===== src/rtl/note_beat_scheduler.sv =====
// note_beat_scheduler: beat-tick generator and LFSR note sequencer for the
// Drums Hero note generator. Each beat steps a 4-bit LFSR. The stepped value
// becomes a lane mask, or a rest when the top two bits are zero. Notes are
// offered to the renderer over a valid/ready handshake.
// Optional build macro: DENSITY_LIMIT_EN keeps at most the two lowest set
// lanes of every note. The LFSR sequence itself is not affected.
module note_beat_scheduler #(
  parameter int unsigned CLK_DIV    = 12500000,
  parameter int unsigned SONG_BEATS = 64,
  parameter logic [3:0]  SEED       = 4'b0001
) (
  input  logic       clk,
  input  logic       rst,
  input  logic       start,
  input  logic       pause,
  input  logic [1:0] tempo_sel,
  output logic       note_valid,
  input  logic       note_ready,
  output logic [3:0] note_lanes,
  output logic [7:0] beat_idx,
  output logic       busy,
  output logic       done,
  output logic       overrun
);

  localparam logic [1:0] ST_IDLE = 2'd0;
  localparam logic [1:0] ST_RUN  = 2'd1;
  localparam logic [1:0] ST_HOLD = 2'd2;
  localparam logic [1:0] ST_DONE = 2'd3;

  // An all-zero seed would lock the LFSR, so it is replaced by 1.
  localparam logic [3:0] SEED_EFF  = (SEED == 4'b0000) ? 4'b0001 : SEED;
  localparam logic [7:0] LAST_BEAT = 8'(SONG_BEATS);

  function automatic logic [3:0] lfsr_step(input logic [3:0] v);
    return {v[2:0], v[3] ^ v[2]};
  endfunction

  function automatic logic [3:0] shape_note(input logic [3:0] v);
`ifdef DENSITY_LIMIT_EN
    logic [3:0] r;
    logic [1:0] n;
    r = 4'b0000;
    n = 2'd0;
    for (int i = 0; i < 4; i++) begin
      if (v[i] && (n != 2'd2)) begin
        r[i] = 1'b1;
        n    = n + 2'd1;
      end else begin
        r[i] = 1'b0;
      end
    end
    return r;
`else
    return v;
`endif
  endfunction

  logic [1:0]  state_q, state_d;
  logic [3:0]  lfsr_q, lfsr_d;
  logic [31:0] cnt_q, cnt_d;
  logic [7:0]  beat_idx_q, beat_idx_d;
  logic        note_valid_q, note_valid_d;
  logic [3:0]  note_lanes_q, note_lanes_d;
  logic        overrun_q, overrun_d;
  logic [1:0]  tempo_q, tempo_d;
  logic        busy_q, busy_d;
  logic        done_q, done_d;

  logic [31:0] period_s;
  logic [3:0]  stepped_s;
  logic        accept_s;
  logic        at_end_s;
  logic        last_s;

  // Beat period from the latched tempo. It is clamped to at least one cycle.
  always_comb begin
    period_s = 32'(CLK_DIV) >> tempo_q;
    if (period_s == 32'd0) begin
      period_s = 32'd1;
    end else begin
      period_s = period_s;
    end
  end

  // Next-state logic: song FSM, tick counter, LFSR and note handshake.
  always_comb begin
    state_d      = state_q;
    lfsr_d       = lfsr_q;
    cnt_d        = cnt_q;
    beat_idx_d   = beat_idx_q;
    note_valid_d = note_valid_q;
    note_lanes_d = note_lanes_q;
    overrun_d    = overrun_q;
    tempo_d      = tempo_q;
    stepped_s    = lfsr_step(lfsr_q);
    accept_s     = note_valid_q & note_ready;
    at_end_s     = (beat_idx_q == LAST_BEAT);
    last_s       = (cnt_q == (period_s - 32'd1));

    case (state_q)
      ST_IDLE, ST_DONE: begin
        if (start) begin
          state_d      = ST_RUN;
          lfsr_d       = SEED_EFF;
          cnt_d        = 32'd0;
          beat_idx_d   = 8'd0;
          overrun_d    = 1'b0;
          tempo_d      = tempo_sel;
          note_valid_d = 1'b0;
          note_lanes_d = 4'b0000;
        end else begin
          state_d = state_q;
        end
      end
      ST_RUN: begin
        if (accept_s) begin
          note_valid_d = 1'b0;
          note_lanes_d = 4'b0000;
        end else begin
          note_valid_d = note_valid_q;
        end
        // Once the last beat is processed, counting stops. A pending note still drains.
        if (!pause && !at_end_s) begin
          if (last_s) begin
            if (note_valid_q && !note_ready) begin
              // Defer the tick. The counter stays parked at P-1.
              state_d   = ST_HOLD;
              overrun_d = 1'b1;
            end else begin
              cnt_d      = 32'd0;
              lfsr_d     = stepped_s;
              beat_idx_d = beat_idx_q + 8'd1;
              if (stepped_s[3:2] != 2'b00) begin
                note_valid_d = 1'b1;
                note_lanes_d = shape_note(stepped_s);
              end else begin
                note_valid_d = note_valid_d;
              end
            end
          end else begin
            cnt_d = cnt_q + 32'd1;
          end
        end else begin
          cnt_d = cnt_q;
        end
        if ((beat_idx_d == LAST_BEAT) && !note_valid_d) begin
          state_d = ST_DONE;
        end else begin
          state_d = state_d;
        end
      end
      ST_HOLD: begin
        // The counter stays at P-1, so the deferred tick fires on the first cycle back in RUN.
        if (accept_s) begin
          note_valid_d = 1'b0;
          note_lanes_d = 4'b0000;
          state_d      = ST_RUN;
        end else begin
          state_d = ST_HOLD;
        end
      end
      default: begin
        state_d = ST_IDLE;
      end
    endcase

    busy_d = (state_d == ST_RUN) || (state_d == ST_HOLD);
    done_d = (state_d == ST_DONE);
  end

  // State registers with asynchronous reset.
  always_ff @(posedge clk or posedge rst) begin
    if (rst) begin
      state_q      <= ST_IDLE;
      lfsr_q       <= SEED_EFF;
      cnt_q        <= 32'd0;
      beat_idx_q   <= 8'd0;
      note_valid_q <= 1'b0;
      note_lanes_q <= 4'b0000;
      overrun_q    <= 1'b0;
      tempo_q      <= 2'd0;
      busy_q       <= 1'b0;
      done_q       <= 1'b0;
    end else begin
      state_q      <= state_d;
      lfsr_q       <= lfsr_d;
      cnt_q        <= cnt_d;
      beat_idx_q   <= beat_idx_d;
      note_valid_q <= note_valid_d;
      note_lanes_q <= note_lanes_d;
      overrun_q    <= overrun_d;
      tempo_q      <= tempo_d;
      busy_q       <= busy_d;
      done_q       <= done_d;
    end
  end

  assign note_valid = note_valid_q;
  assign note_lanes = note_lanes_q;
  assign beat_idx   = beat_idx_q;
  assign busy       = busy_q;
  assign done       = done_q;
  assign overrun    = overrun_q;

endmodule


===== config.mk =====
export PLATFORM = ihp-sg13g2
export DESIGN_NAME = note_beat_scheduler
export DESIGN_NICKNAME = d
export VERILOG_FILES = /design/src/rtl/note_beat_scheduler.sv
export SDC_FILE = /design/constraint.sdc
export NUM_CORES = 1
export LEC_CHECK = 0
export ABC_CLOCK_PERIOD_IN_PS = 3430
export BUFFER_PORTS_ARGS = -buffer_cell sg13g2_buf_1
export CAP_MARGIN = 15
export CORE_ASPECT_RATIO = 0.8
export CORE_MARGIN = 20
export CORE_UTILIZATION = 30
export DETAILED_ROUTE_END_ITERATION = 10
export SYNTH_ARGS = -nofsm -noshare
export SYNTH_HDL_FRONTEND = slang
export SYNTH_SLANG_ARGS = --single-unit

===== constraint.sdc =====
create_clock -name clk -period 3.43 [get_ports clk]
set_input_delay 0.1715 -clock clk [delete_from_list [all_inputs] [get_ports clk]]
set_output_delay 0.1715 -clock clk [all_outputs]
set_load 0.005 [all_outputs]

Word level (Yosys, flattened, before mapping)
Cells that the tools add are included.

operators by class
  bitwise operators = 2
  add/subtract/negate cells = 3
  mux-type cells = 43
  equal/unequal tests = 15
  shift-type cells = 1
  reductions and logical operators = 18

operators by type and width
  kind                   number
  $mux 32                5
  $pmux 32 s2            1
  $mux 4                 10
  $mux 8                 5
  $add 32x1->32 const B  1
  $eq 32x32->1           1
  $logic_not 32->1       1
  $shr 24x2->32 const A  1
  $sub 32x1->32 const B  1
  $eq 8x7->1 const B     2
  $pmux 8 s2             1
  $mux 2                 6
  $pmux 4 s3             1
  $mux 1                 10
  $ne 2x2->1 const B     5
  $reduce_and 5->1       2
  $add 8x1->8 const B    1
  $eq 2x2->1 const B     4
  $pmux 4 s2             1
  $pmux 2 s3             1
  $eq 2x1->1 const B     2
  $logic_not 1->1        4
  $reduce_and 2->1       2
  $reduce_and 4->1       1
  10 further kinds       13

storage, ports and cells
  bits of input ports = 7
  flip-flop bits (word level) = 56
  output and inout bits = 16
  logic and storage cells = 92

Logic depth before layout (Yosys ltp)
Gate-level depths: netlist (run 1).

  depth in word-level cells = 14
  gate-level depth with buffers = 11
  gate-level depth less buffers = 7

Worst setup path before layout (run 1)
No wires, ideal clock.

  path type = flip-flop to flip-flop
  start = reg cnt_q[2]
  end = reg cnt_q[25]
  arrival time = 1,533 ps
  path buffers = 0
  cell stages (with the launch flop) = 8
  library setup time = 127 ps
  period minus slack after synthesis = 1,659 ps
  path slack = 1,771 ps
  required time = 3,303 ps
  path through = dfrbpq_1 nand4_1 nor4_2 and2_2 nand3_1 a221oi_1 a21o_1 a21oi_1

on the way
  longest elaborated chain between the ends = 4
  elaborated cells on any way between the ends = 7
  classes of those cells = 1 x add/sub; 2 x eq/ne; 3 x mux; 1 x reduce/logical

ends and longest elaborated chain
  element                                               line     RTL
  start: declaration                                    61       logic [31:0] cnt_q, cnt_d;
  start signal: assignment                              188      cnt_q <= cnt_d;
  $add 32x1->32 / $eq 32x32->1 (equally long branches)  142, 99
  $mux 32                                               125      if (last_s) begin
  $mux 32                                               124      if (!pause && !at_end_s) begin
  $pmux 32 s2                                           101      case (state_q)

Several ways; a longest one is shown, not always the timed one. The select of a mux whose other input is x is not followed.
A chain may end at the register's enable or synchronous reset.

Worst setup path in the final report (run 1)
Same ends and word-level chain as after synthesis.

==> results of run 1 <==
flip-flops by register name, indices dropped and copies added (netlist names):
signal,cells
tempo_q,2
busy,1
note_lanes,4
note_valid,1
done,1
state_q,2
lfsr_q,4
beat_idx,8
cnt_q,32
overrun,1
per-stage QoR:
step	hold slack, ns	std cells
after floorplan	0.2693	400
after global placement	0.2715	429
after detailed placement	0.2808	429
after CTS	0.1858	438
after global routing	0.1822	438
final	0.1903	438
report_power, final:
| group | switching [mW] | total (mW) | internal, mW |
|---|---|---|---|
| sequential | 0.0313 | 0.969 | 0.937 |
| clock | 0.154 | 0.348 | 0.193 |
| combinational | 0.0567 | 0.0970 | 0.0403 |
| total | 0.242 | 1.41 | 1.17 |
cells in the mapped netlist, drive strengths merged:
| master | count |
|---|---|
| a21o | 30 |
| a21oi | 22 |
| a221oi | 1 |
| a22oi | 10 |
| and2 | 13 |
| and3 | 4 |
| and4 | 4 |
| buf | 18 |
| dfrbpq | 56 |
| inv | 28 |
| mux2 | 6 |
| nand2 | 21 |
| nand2b | 12 |
| nand3 | 27 |
| nand3b | 5 |
| nand4 | 18 |
| nor2 | 29 |
| nor2b | 7 |
| nor3 | 19 |
| nor4 | 9 |
| o21ai | 48 |
| or2 | 3 |
| or3 | 7 |
| or4 | 1 |
| xnor2 | 1 |
| xor2 | 1 |
cells in the final DEF, fill, tap and decap left out, types with 2 or more instances in the layout:
cell / n
and2_1: 12
or3_1: 6
buf_1: 47
a22oi_1: 10
nand3b_1: 5
nor4_1: 8
a21oi_1: 22
nand2_1: 21
a21o_1: 30
nand2b_1: 12
nor2b_1: 7
buf_8: 9
or2_1: 2
nand4_1: 18
o21ai_1: 48
dfrbpq_1: 56
and3_1: 4
nand3_1: 27
mux2_1: 6
and4_1: 4
inv_1: 28
nor3_1: 19
nor2_1: 28
area by class of cell:
class | instances | area (sq um)
fill | 1251 | 12630
clock buffer | 9 | 212.3
sequential | 56 | 2743
multi-input combinational | 298 | 2967
timing repair buffer | 47 | 341.1
inverter | 28 | 152.4
cells by family (layout without fill, tap and decap cells):
family / count (synthesis) / after routing / share of synthesized area [%]
compound gates: 111 / 111 / 19.00
xor+xnor: 2 / 2 / 0.4843
buf+inv: 46 / 84 / 4.752
flops: 56 / 56 / 45.77
mux: 6 / 6 / 1.816
simple gates: 179 / 179 / 28.18
how the worst max path moves through the flow:
stage                     end  slack (ns)
finish              cnt_q[25]        1.12
global route        cnt_q[25]        0.91
CTS                 cnt_q[25]        1.10
detailed placement  cnt_q[25]        1.11
global placement    cnt_q[27]        1.14
floorplan           cnt_q[25]        1.77
routing by layer:
layer,routed length (microns),share of wire [%],global-route usage (%),vias to the layer above
Metal5,3,0.025,0,-
Metal4,129,1.1,0,2
Metal3,5702,48,8.537,31
Metal2,5936,50,10.82,1375
Metal1,-,-,-,1556
==> results.py, run 1 <==
metrics = {
    "place": {
        "pre_cts_ws_ns": 1.109,
        "port_buffers": 22,
        "place.gp.congestion": 0.4680,
        "postPlaceCellArea_sq_um": 6203,
        "dp_hpwl_microns": 9071,
    },
    "detailed_routing": {
        "routed_wl_microns": 11770,
        "post_drt_via_cell_ratio": 6.767,
        "wire_per_inst_microns": 26.87,
        "first_iter_violations": 120,
        "final_antenna_net_count": 0,
        "drc": 0,
        "vias": 2964,
        "drtPass1Iterations": 4,
    },
    "setup_path": {
        "crit_arrival_ns": 2.36,
        "cp-end-kind": "flip-flop",
        "critPathLaunchType": "flip-flop",
        "cp_common_cell": "nand3_1",
        "criticalPathCategory": "reg2reg",
        "crit_fanout": 7,
        "max_stage_delay_ns": 0.42,
        "r2r_slack_ns": 1.12,
        "cp_slowest_cell": "a221oi_1",
        "cp.required_ns": 3.48,
        "worst-path-stages": 7,
        "rr_endpoint": "cnt_q[25]",
        "cp_top_family": "simple AND/OR/NAND/NOR gates",
        "crit_buf_inv": 0,
        "r2r_cells": 7,
        "r2r-start": "cnt_q[2]",
        "path_cells": "nand4_1, nor4_2, and2_2, nand3_1, a221oi_1, nand3_1, a21oi_1",
        "setup.worst_path.start": "cnt_q[2]",
    },
    "synth": {
        "yosys_register_bits": 56,
        "syn-num-nets": 407,
        "synth_top_cell_area_share_pct": 45.77,
        "synth_top_area_cell": "dfrbpq_1",
        "synth_area_sq_um": 5995,
        "synth_cell_type_count": 32,
        "yosysSeqAreaShare_pct": 45.77,
        "synthCells": 400,
        "yosysWarnings": 1,
        "synth_area_leaders": "dfrbpq_1, o21ai_1, a21o_1",
        "syn_area_per_cell_sq_um": 14.99,
    },
    "hold_path": {
        "whs_path_depth": 2,
        "hold_path_class": "in2reg",
        "hold_end": "tempo_q[1]",
        "hp-start": "tempo_sel[1]",
    },
    "grt": {
        "gr-usage-all-layers_pct": 4.786,
        "overflow": 0,
        "grt_antenna_before_repair": 0,
        "grt_pass1_vias": 3054,
        "grt_start_max_net_pins": 9,
        "grt_pass1_wl_microns": 19040,
    },
    "clocking": {
        "cts.repair.resized": 0,
        "clk_pin_slew_ns": 0.03,
        "clock-root-buffer": "buf_8",
        "tritoncts": "done",
        "cts_buffer_depth": 2,
        "cts_setup_buffers": 0,
        "clock_sinks": 56,
        "ctsHoldBuffers": 0,
        "htreeDepth": 3,
        "cts_made_buffers": 9,
        "clk_latency_ns": 0.18,
    },
    "sta": {
        "layout_setup_ws_ns": 1.118,
        "setup_violations": 0,
        "drv_fanout": 0,
        "slew_headroom_pct": 80.22,
        "tns_ns": 0,
        "final_max_slew_viol_count": 0,
        "hold_viol": 0,
        "skew_ns": 0.004430,
        "tightest_slew_ns": 0.4959,
        "min_period_ns": 2.312,
        "max_freq_mhz": 432.6,
        "rsz0062_at_grt": "false",
        "timing.final.crit_share_pct": 67.40,
    },
    "power_and_ir_drop": {
        "p_leak_nw": 810.8,
        "fin_total_pwr_mw": 1.414,
        "max-vdd-ir-drop_mv": 1.826,
        "power.density_nw_per_um2": 220.4,
    },
    "die": {
        "taps": 0,
        "die_w_microns": 198.0,
        "die_h_microns": 166.4,
        "rows": 32,
        "initial_core_util_pct": 31.48,
        "die_area_sq_um": 32960,
        "io_pins": 23,
        "core_sq_um": 19040,
    },
    "final_layout": {
        "num_antenna_cells": 0,
        "utilization_pct": 33.69,
        "final_nets": 447,
        "area_delta_synth_final_pct": 7.022,
        "stdcell_area_sq_um": 6416,
        "drive_gt1_share_pct": 3.425,
    },
    "run": {
        "max_cap_viol_count": 0,
    },
    "run_status": {
        "status": "finished, final reports clean",
    },
}
Note: power is estimated with default switching activity, not from simulation.
==> inputs of run 2 (changes only) <==
--- a/config.mk
+++ b/config.mk
@@ -5,7 +5,7 @@
 export SDC_FILE = /design/constraint.sdc
 export NUM_CORES = 1
 export LEC_CHECK = 0
-export ABC_CLOCK_PERIOD_IN_PS = 3430
+export ABC_CLOCK_PERIOD_IN_PS = 2100
 export BUFFER_PORTS_ARGS = -buffer_cell sg13g2_buf_1
 export CAP_MARGIN = 15
 export CORE_ASPECT_RATIO = 0.8
==> constraint.sdc (replaced) <==
create_clock -name clk -period 2.1 [get_ports clk]
set_input_delay 0.105 -clock clk [delete_from_list [all_inputs] [get_ports clk]]
set_output_delay 0.105 -clock clk [all_outputs]
set_load 0.005 [all_outputs]
==> run 2 against run 1 <==
- cell count grew 0.91%
- register-to-register slack lost 0.98 ns
- sequential share of layout area shrank 0.25 points
- first-iteration DRC count grew 52%
- non-clock buffer count grew 4
- final area grew 0.59%
- global-route usage is essentially flat
- combinational power grew 65%
- maximum frequency grew 18%
- critical path type unchanged
- critical endpoint is now cnt_q[27]
- largest power group unchanged
==> results.py, run 2 (synthesis results as in run 1) <==
metrics = {
    "run_status": {
        "status": "finished, final reports clean",
    },
    "final_layout": {
        "layout_commonest_cell": "dfrbpq_1",
        "stdcell_area_sq_um": 6454,
        "largest_reg_flops": 32,
        "area_delta_synth_final_pct": 7.657,
        "layout_common_cells": "dfrbpq_1, o21ai_1, buf_1, a21o_1",
        "fillers": 1256,
        "final_nets": 451,
        "top_register": "cnt_q",
        "utilization_pct": 33.89,
        "drive_gt1_share_pct": 4.525,
        "num_antenna_cells": 0,
    },
    "grt": {
        "grt_pass1_vias": 3116,
        "grt_antenna_before_repair": 0,
        "metal4_usage_pct": 0,
        "busiest_layer": "Metal2",
        "grt_start_max_net_pins": 9,
        "grt_pass1_wl_microns": 18980,
        "grtUsagemetal3_pct": 8.860,
        "overflow": 0,
        "use_metal2_pct": 10.51,
        "gr-usage-all-layers_pct": 4.809,
    },
    "clocking": {
        "cts_made_buffers": 9,
        "cts_buffer_depth": 2,
        "clock_sinks": 56,
        "ctsHoldBuffers": 0,
        "cts.repair.resized": 0,
        "clock-root-buffer": "buf_8",
        "tritoncts": "done",
        "htreeDepth": 3,
        "clk_latency_ns": 0.18,
        "clk_pin_slew_ns": 0.03,
        "cts_setup_buffers": 0,
    },
    "power_and_ir_drop": {
        "net-switching-power_mw": 0.3990,
        "comb_power_share_pct": 6.9,
        "internal-power_mw": 1.914,
        "fin_total_pwr_mw": 2.313,
        "power.density_nw_per_um2": 358.4,
        "p_clk_share_pct": 24.6,
        "swShare_pct": 17.25,
        "p_leak_nw": 806.9,
        "p_seq_share_pct": 68.5,
        "max-vdd-ir-drop_mv": 5.104,
    },
    "sta": {
        "final_max_slew_viol_count": 0,
        "drv_fanout": 0,
        "skew_ns": 0.005275,
        "timing.final.crit_share_pct": 93.21,
        "rsz0062_at_grt": "false",
        "slew_headroom_pct": 83.91,
        "setup_violations": 0,
        "hold_viol": 0,
        "tightest_slew_ns": 0.4034,
        "tns_ns": 0,
        "min_period_ns": 1.957,
        "max_freq_mhz": 510.9,
    },
    "detailed_routing": {
        "drtPass1Iterations": 4,
        "vias": 3043,
        "post_drt_via_cell_ratio": 6.885,
        "final_antenna_net_count": 0,
        "routed_wl_microns": 11790,
        "drc": 0,
        "wire_per_inst_microns": 26.67,
        "first_iter_violations": 182,
    },
    "die": {
        "die_h_microns": 166.4,
        "core_sq_um": 19040,
        "taps": 0,
        "die_w_microns": 198.0,
        "initial_core_util_pct": 31.48,
        "die_area_sq_um": 32960,
        "rows": 32,
        "io_pins": 23,
    },
    "setup_path": {
        "cp_top_family": "simple AND/OR/NAND/NOR gates",
        "path_cells": "nand4_1, nor4_2, and2_2, nand3_1, a221oi_1, nand3_1, a21oi_1",
        "cp.required_ns": 2.15,
        "cp_common_cell": "nand3_1",
        "cp-end-kind": "flip-flop",
        "cp_slowest_cell": "a221oi_1",
        "r2r-start": "cnt_q[2]",
        "max_stage_delay_ns": 0.36,
        "crit_fanout": 7,
        "criticalPathCategory": "reg2reg",
        "crit_arrival_ns": 2.01,
        "setup.worst_path.start": "cnt_q[2]",
        "critPathLaunchType": "flip-flop",
        "crit_buf_inv": 0,
    },
    "place": {
        "postPlaceCellArea_sq_um": 6242,
        "port_buffers": 22,
        "place.gp.congestion": 0.4707,
        "dp_hpwl_microns": 9038,
    },
    "hold_path": {
        "hp-start": "tempo_sel[0]",
        "hold_path_class": "in2reg",
    },
    "run": {
        "max_cap_viol_count": 0,
    },
}
run 2: cell types whose count changed in the layout (fill, tap and decap cells not counted):
cell	delta
buf_1	-1
buf_2	+5
run 2: worst paths after layout:
check	endpoint	depth (start not counted)	slack (ns)
max	cnt_q[27]	7	0.14
min	tempo_q[0]	2	0.14
max reg2reg	cnt_q[27]	7	0.14
min reg2reg	overrun	2	0.28
max in group asynchronous	note_lanes[3]	5	1.26
min in group asynchronous	cnt_q[27]	2	0.22
run 2: stage by stage:
step	hold slack (ns)	setup slack (ns)	std cells
6_report	0.1405	0.1426	442
3_5_place_dp	0.2736	0.1884	433
4_1_cts	0.1304	0.1594	442
3_3_place_gp	0.2717	0.2443	433
5_1_grt	0.1309	0.0006448	442
2_1_floorplan	0.2342	0.4405	400
run 2: power by group through the flow:
stage / Sequential [mW] / Combinational, mW / Clock (mW)
after floorplan: 1.58 / 0.116 / 0
after global placement: 1.59 / 0.155 / 0
after detailed placement: 1.60 / 0.158 / 0
after CTS: 1.58 / 0.161 / 0.577
after global routing: 1.59 / 0.177 / 0.603
final: 1.58 / 0.160 / 0.569
run 2: area by class of cell:
class	count	area, sq um	share of cell area [%]
inverter	28	152.4	2.362
sequential	56	2743	42.51
multi-input combinational	298	2967	45.97
timing repair buffer	51	379.2	5.876
clock buffer	9	212.3	3.289
run 2: routing by layer:
metal / routed length, microns / vias to the layer above
Metal1: - / 1558
Metal2: 5753 / 1434
Metal3: 5831 / 49
Metal4: 189 / 2
Metal5: 13 / -
==> inputs of run 3 (changes only) <==
--- a/config.mk
+++ b/config.mk
@@ -10,7 +10,7 @@
 export CAP_MARGIN = 15
 export CORE_ASPECT_RATIO = 0.8
 export CORE_MARGIN = 20
-export CORE_UTILIZATION = 30
+export CORE_UTILIZATION = 40
 export DETAILED_ROUTE_END_ITERATION = 10
 export SYNTH_ARGS = -nofsm -noshare
 export SYNTH_HDL_FRONTEND = slang
==> run 3 against run 2 <==
- via count fell by 0.49%
- die area fell by 20%
- critical path depth rose by 1
- wire length rose by 0.15%
- utilization rose by 11 points
- first-iteration DRC count fell by 30%
- clock power fell by 32%
- clock skew barely moved
- sequential power barely moved
- critical endpoint is now cnt_q[31]
- register-to-register slack improved by 0.03 ns
==> results.py, run 3 (synthesis results as in run 1) <==
metrics = {
    "run_status": {
        "status": "finished, final reports clean",
    },
    "clocking": {
        "tritoncts": "done",
        "clk_pin_slew_ns": 0.05,
        "cts_buffer_depth": 2,
        "cts_setup_buffers": 0,
        "clock-root-buffer": "buf_4",
        "ctsHoldBuffers": 0,
        "htreeDepth": 3,
        "clk_latency_ns": 0.24,
        "cts_made_buffers": 9,
        "cts.repair.resized": 0,
        "clock_sinks": 56,
    },
    "setup_path": {
        "crit_arrival_ns": 2.04,
        "path_cells": "nand4_1, nor4_2, buf_1, nand4_1, nor4_1, o21ai_1, or3_1, a21oi_1",
        "cp-end-kind": "flip-flop",
        "cp.required_ns": 2.21,
        "max_stage_delay_ns": 0.29,
        "cp_slowest_cell": "nand4_1",
        "critPathLaunchType": "flip-flop",
        "criticalPathCategory": "reg2reg",
        "crit_buf_inv": 1,
        "worst-path-stages": 8,
        "r2r_cells": 8,
        "cp_common_cell": "nand4_1",
        "crit_fanout": 6,
        "cp_top_family": "simple AND/OR/NAND/NOR gates",
    },
    "die": {
        "taps": 0,
        "die_h_microns": 149.5,
        "die_w_microns": 176.9,
        "io_pins": 23,
        "initial_core_util_pct": 41.55,
        "core_sq_um": 14430,
        "rows": 28,
        "die_area_sq_um": 26440,
    },
    "grt": {
        "grt_antenna_before_repair": 0,
        "grt_pass1_wl_microns": 18420,
        "grt_pass1_vias": 3057,
        "gr-usage-all-layers_pct": 6.078,
        "overflow": 0,
        "grt_start_max_net_pins": 9,
    },
    "detailed_routing": {
        "drc": 0,
        "first_iter_violations": 128,
        "routed_wl_microns": 11810,
        "final_antenna_net_count": 0,
        "vias": 3028,
        "drtPass1Iterations": 5,
        "post_drt_via_cell_ratio": 6.774,
        "wire_per_inst_microns": 26.41,
    },
    "final_layout": {
        "area_delta_synth_final_pct": 7.143,
        "final_nets": 456,
        "layout_commonest_cell": "dfrbpq_1",
        "layout_common_cells": "dfrbpq_1, buf_1, o21ai_1, a21o_1",
        "fillers": 875,
        "drive_gt1_share_pct": 3.803,
        "num_antenna_cells": 0,
        "largest_reg_flops": 32,
        "top_register": "cnt_q",
    },
    "power_and_ir_drop": {
        "power.density_nw_per_um2": 330.5,
        "p_leak_nw": 525.0,
        "fin_total_pwr_mw": 2.123,
        "max-vdd-ir-drop_mv": 5.450,
    },
    "sta": {
        "setup_violations": 0,
        "tns_ns": 0,
        "final_max_slew_viol_count": 0,
        "timing.final.crit_share_pct": 91.69,
        "rsz0062_at_grt": "false",
        "hold_viol": 0,
        "min_period_ns": 1.926,
        "skew_ns": 0.005752,
        "layout_setup_ws_ns": 0.1744,
        "drv_fanout": 0,
        "slew_headroom_pct": 79.71,
        "max_freq_mhz": 519.3,
        "tightest_slew_ns": 0.5089,
        "whs_ns": 0.06798,
    },
    "run": {
        "max_cap_viol_count": 0,
    },
    "place": {
        "place.gp.congestion": 0.4619,
        "dp_hpwl_microns": 8995,
        "port_buffers": 22,
        "pre_cts_ws_ns": 0.1830,
    },
    "hold_path": {
        "hold_path_class": "in2reg",
        "whs_path_depth": 2,
    },
}
## run 3: cell count changes in the layout (fill, tap and decap cells not counted), sizes merged
cell	change
buf	+5
## run 3: cell type report
class / instances / area [sq um] / share of cell area [%]
multi-input cells: 298 / 2967 / 46.19
flip-flops and latches: 56 / 2743 / 42.71
inverters: 28 / 152.4 / 2.373
repair buffers: 56 / 430.0 / 6.695
clock buffers: 9 / 130.6 / 2.034
## run 3: report_power, final
| part | internal, mW | switching (mW) | total, mW |
|---|---|---|---|
| Sequential | 1.52 | 0.0503 | 1.57 |
| Clock | 0.158 | 0.228 | 0.387 |
| Combinational | 0.0694 | 0.0922 | 0.162 |
| Total | 1.75 | 0.370 | 2.12 |
## run 3: path summary, 6_finish.rpt
path	startpoint	to	slack, ns
setup / recovery	cnt_q[2]	cnt_q[31]	0.17
hold / removal	tempo_sel[1]	tempo_q[1]	0.07
setup reg to reg	cnt_q[2]	cnt_q[31]	0.17
hold reg to reg	note_lanes[0]	note_lanes[0]	0.30
max in group asynchronous	rst	cnt_q[28]	1.48
min in group asynchronous	rst	beat_idx[5]	0.32
## run 3: metrics by stage
stage          instance area (sq um)  std cells  utilization [%]
2_1_floorplan                   5995        400                -
3_3_place_gp                    6292        438            43.61
3_5_place_dp                    6292        438            43.61
4_1_cts                         6423        447            44.52
5_1_grt                         6423        447            44.52
6_report                        6423        447            44.52
## run 3: layer usage
layer	vias to the layer above	track usage, %	routed length [microns]
Metal1	1572	-	-
Metal2	1400	14.17	6056
Metal3	56	10.57	5544
Metal4	0	0	204
Metal5	-	0	0
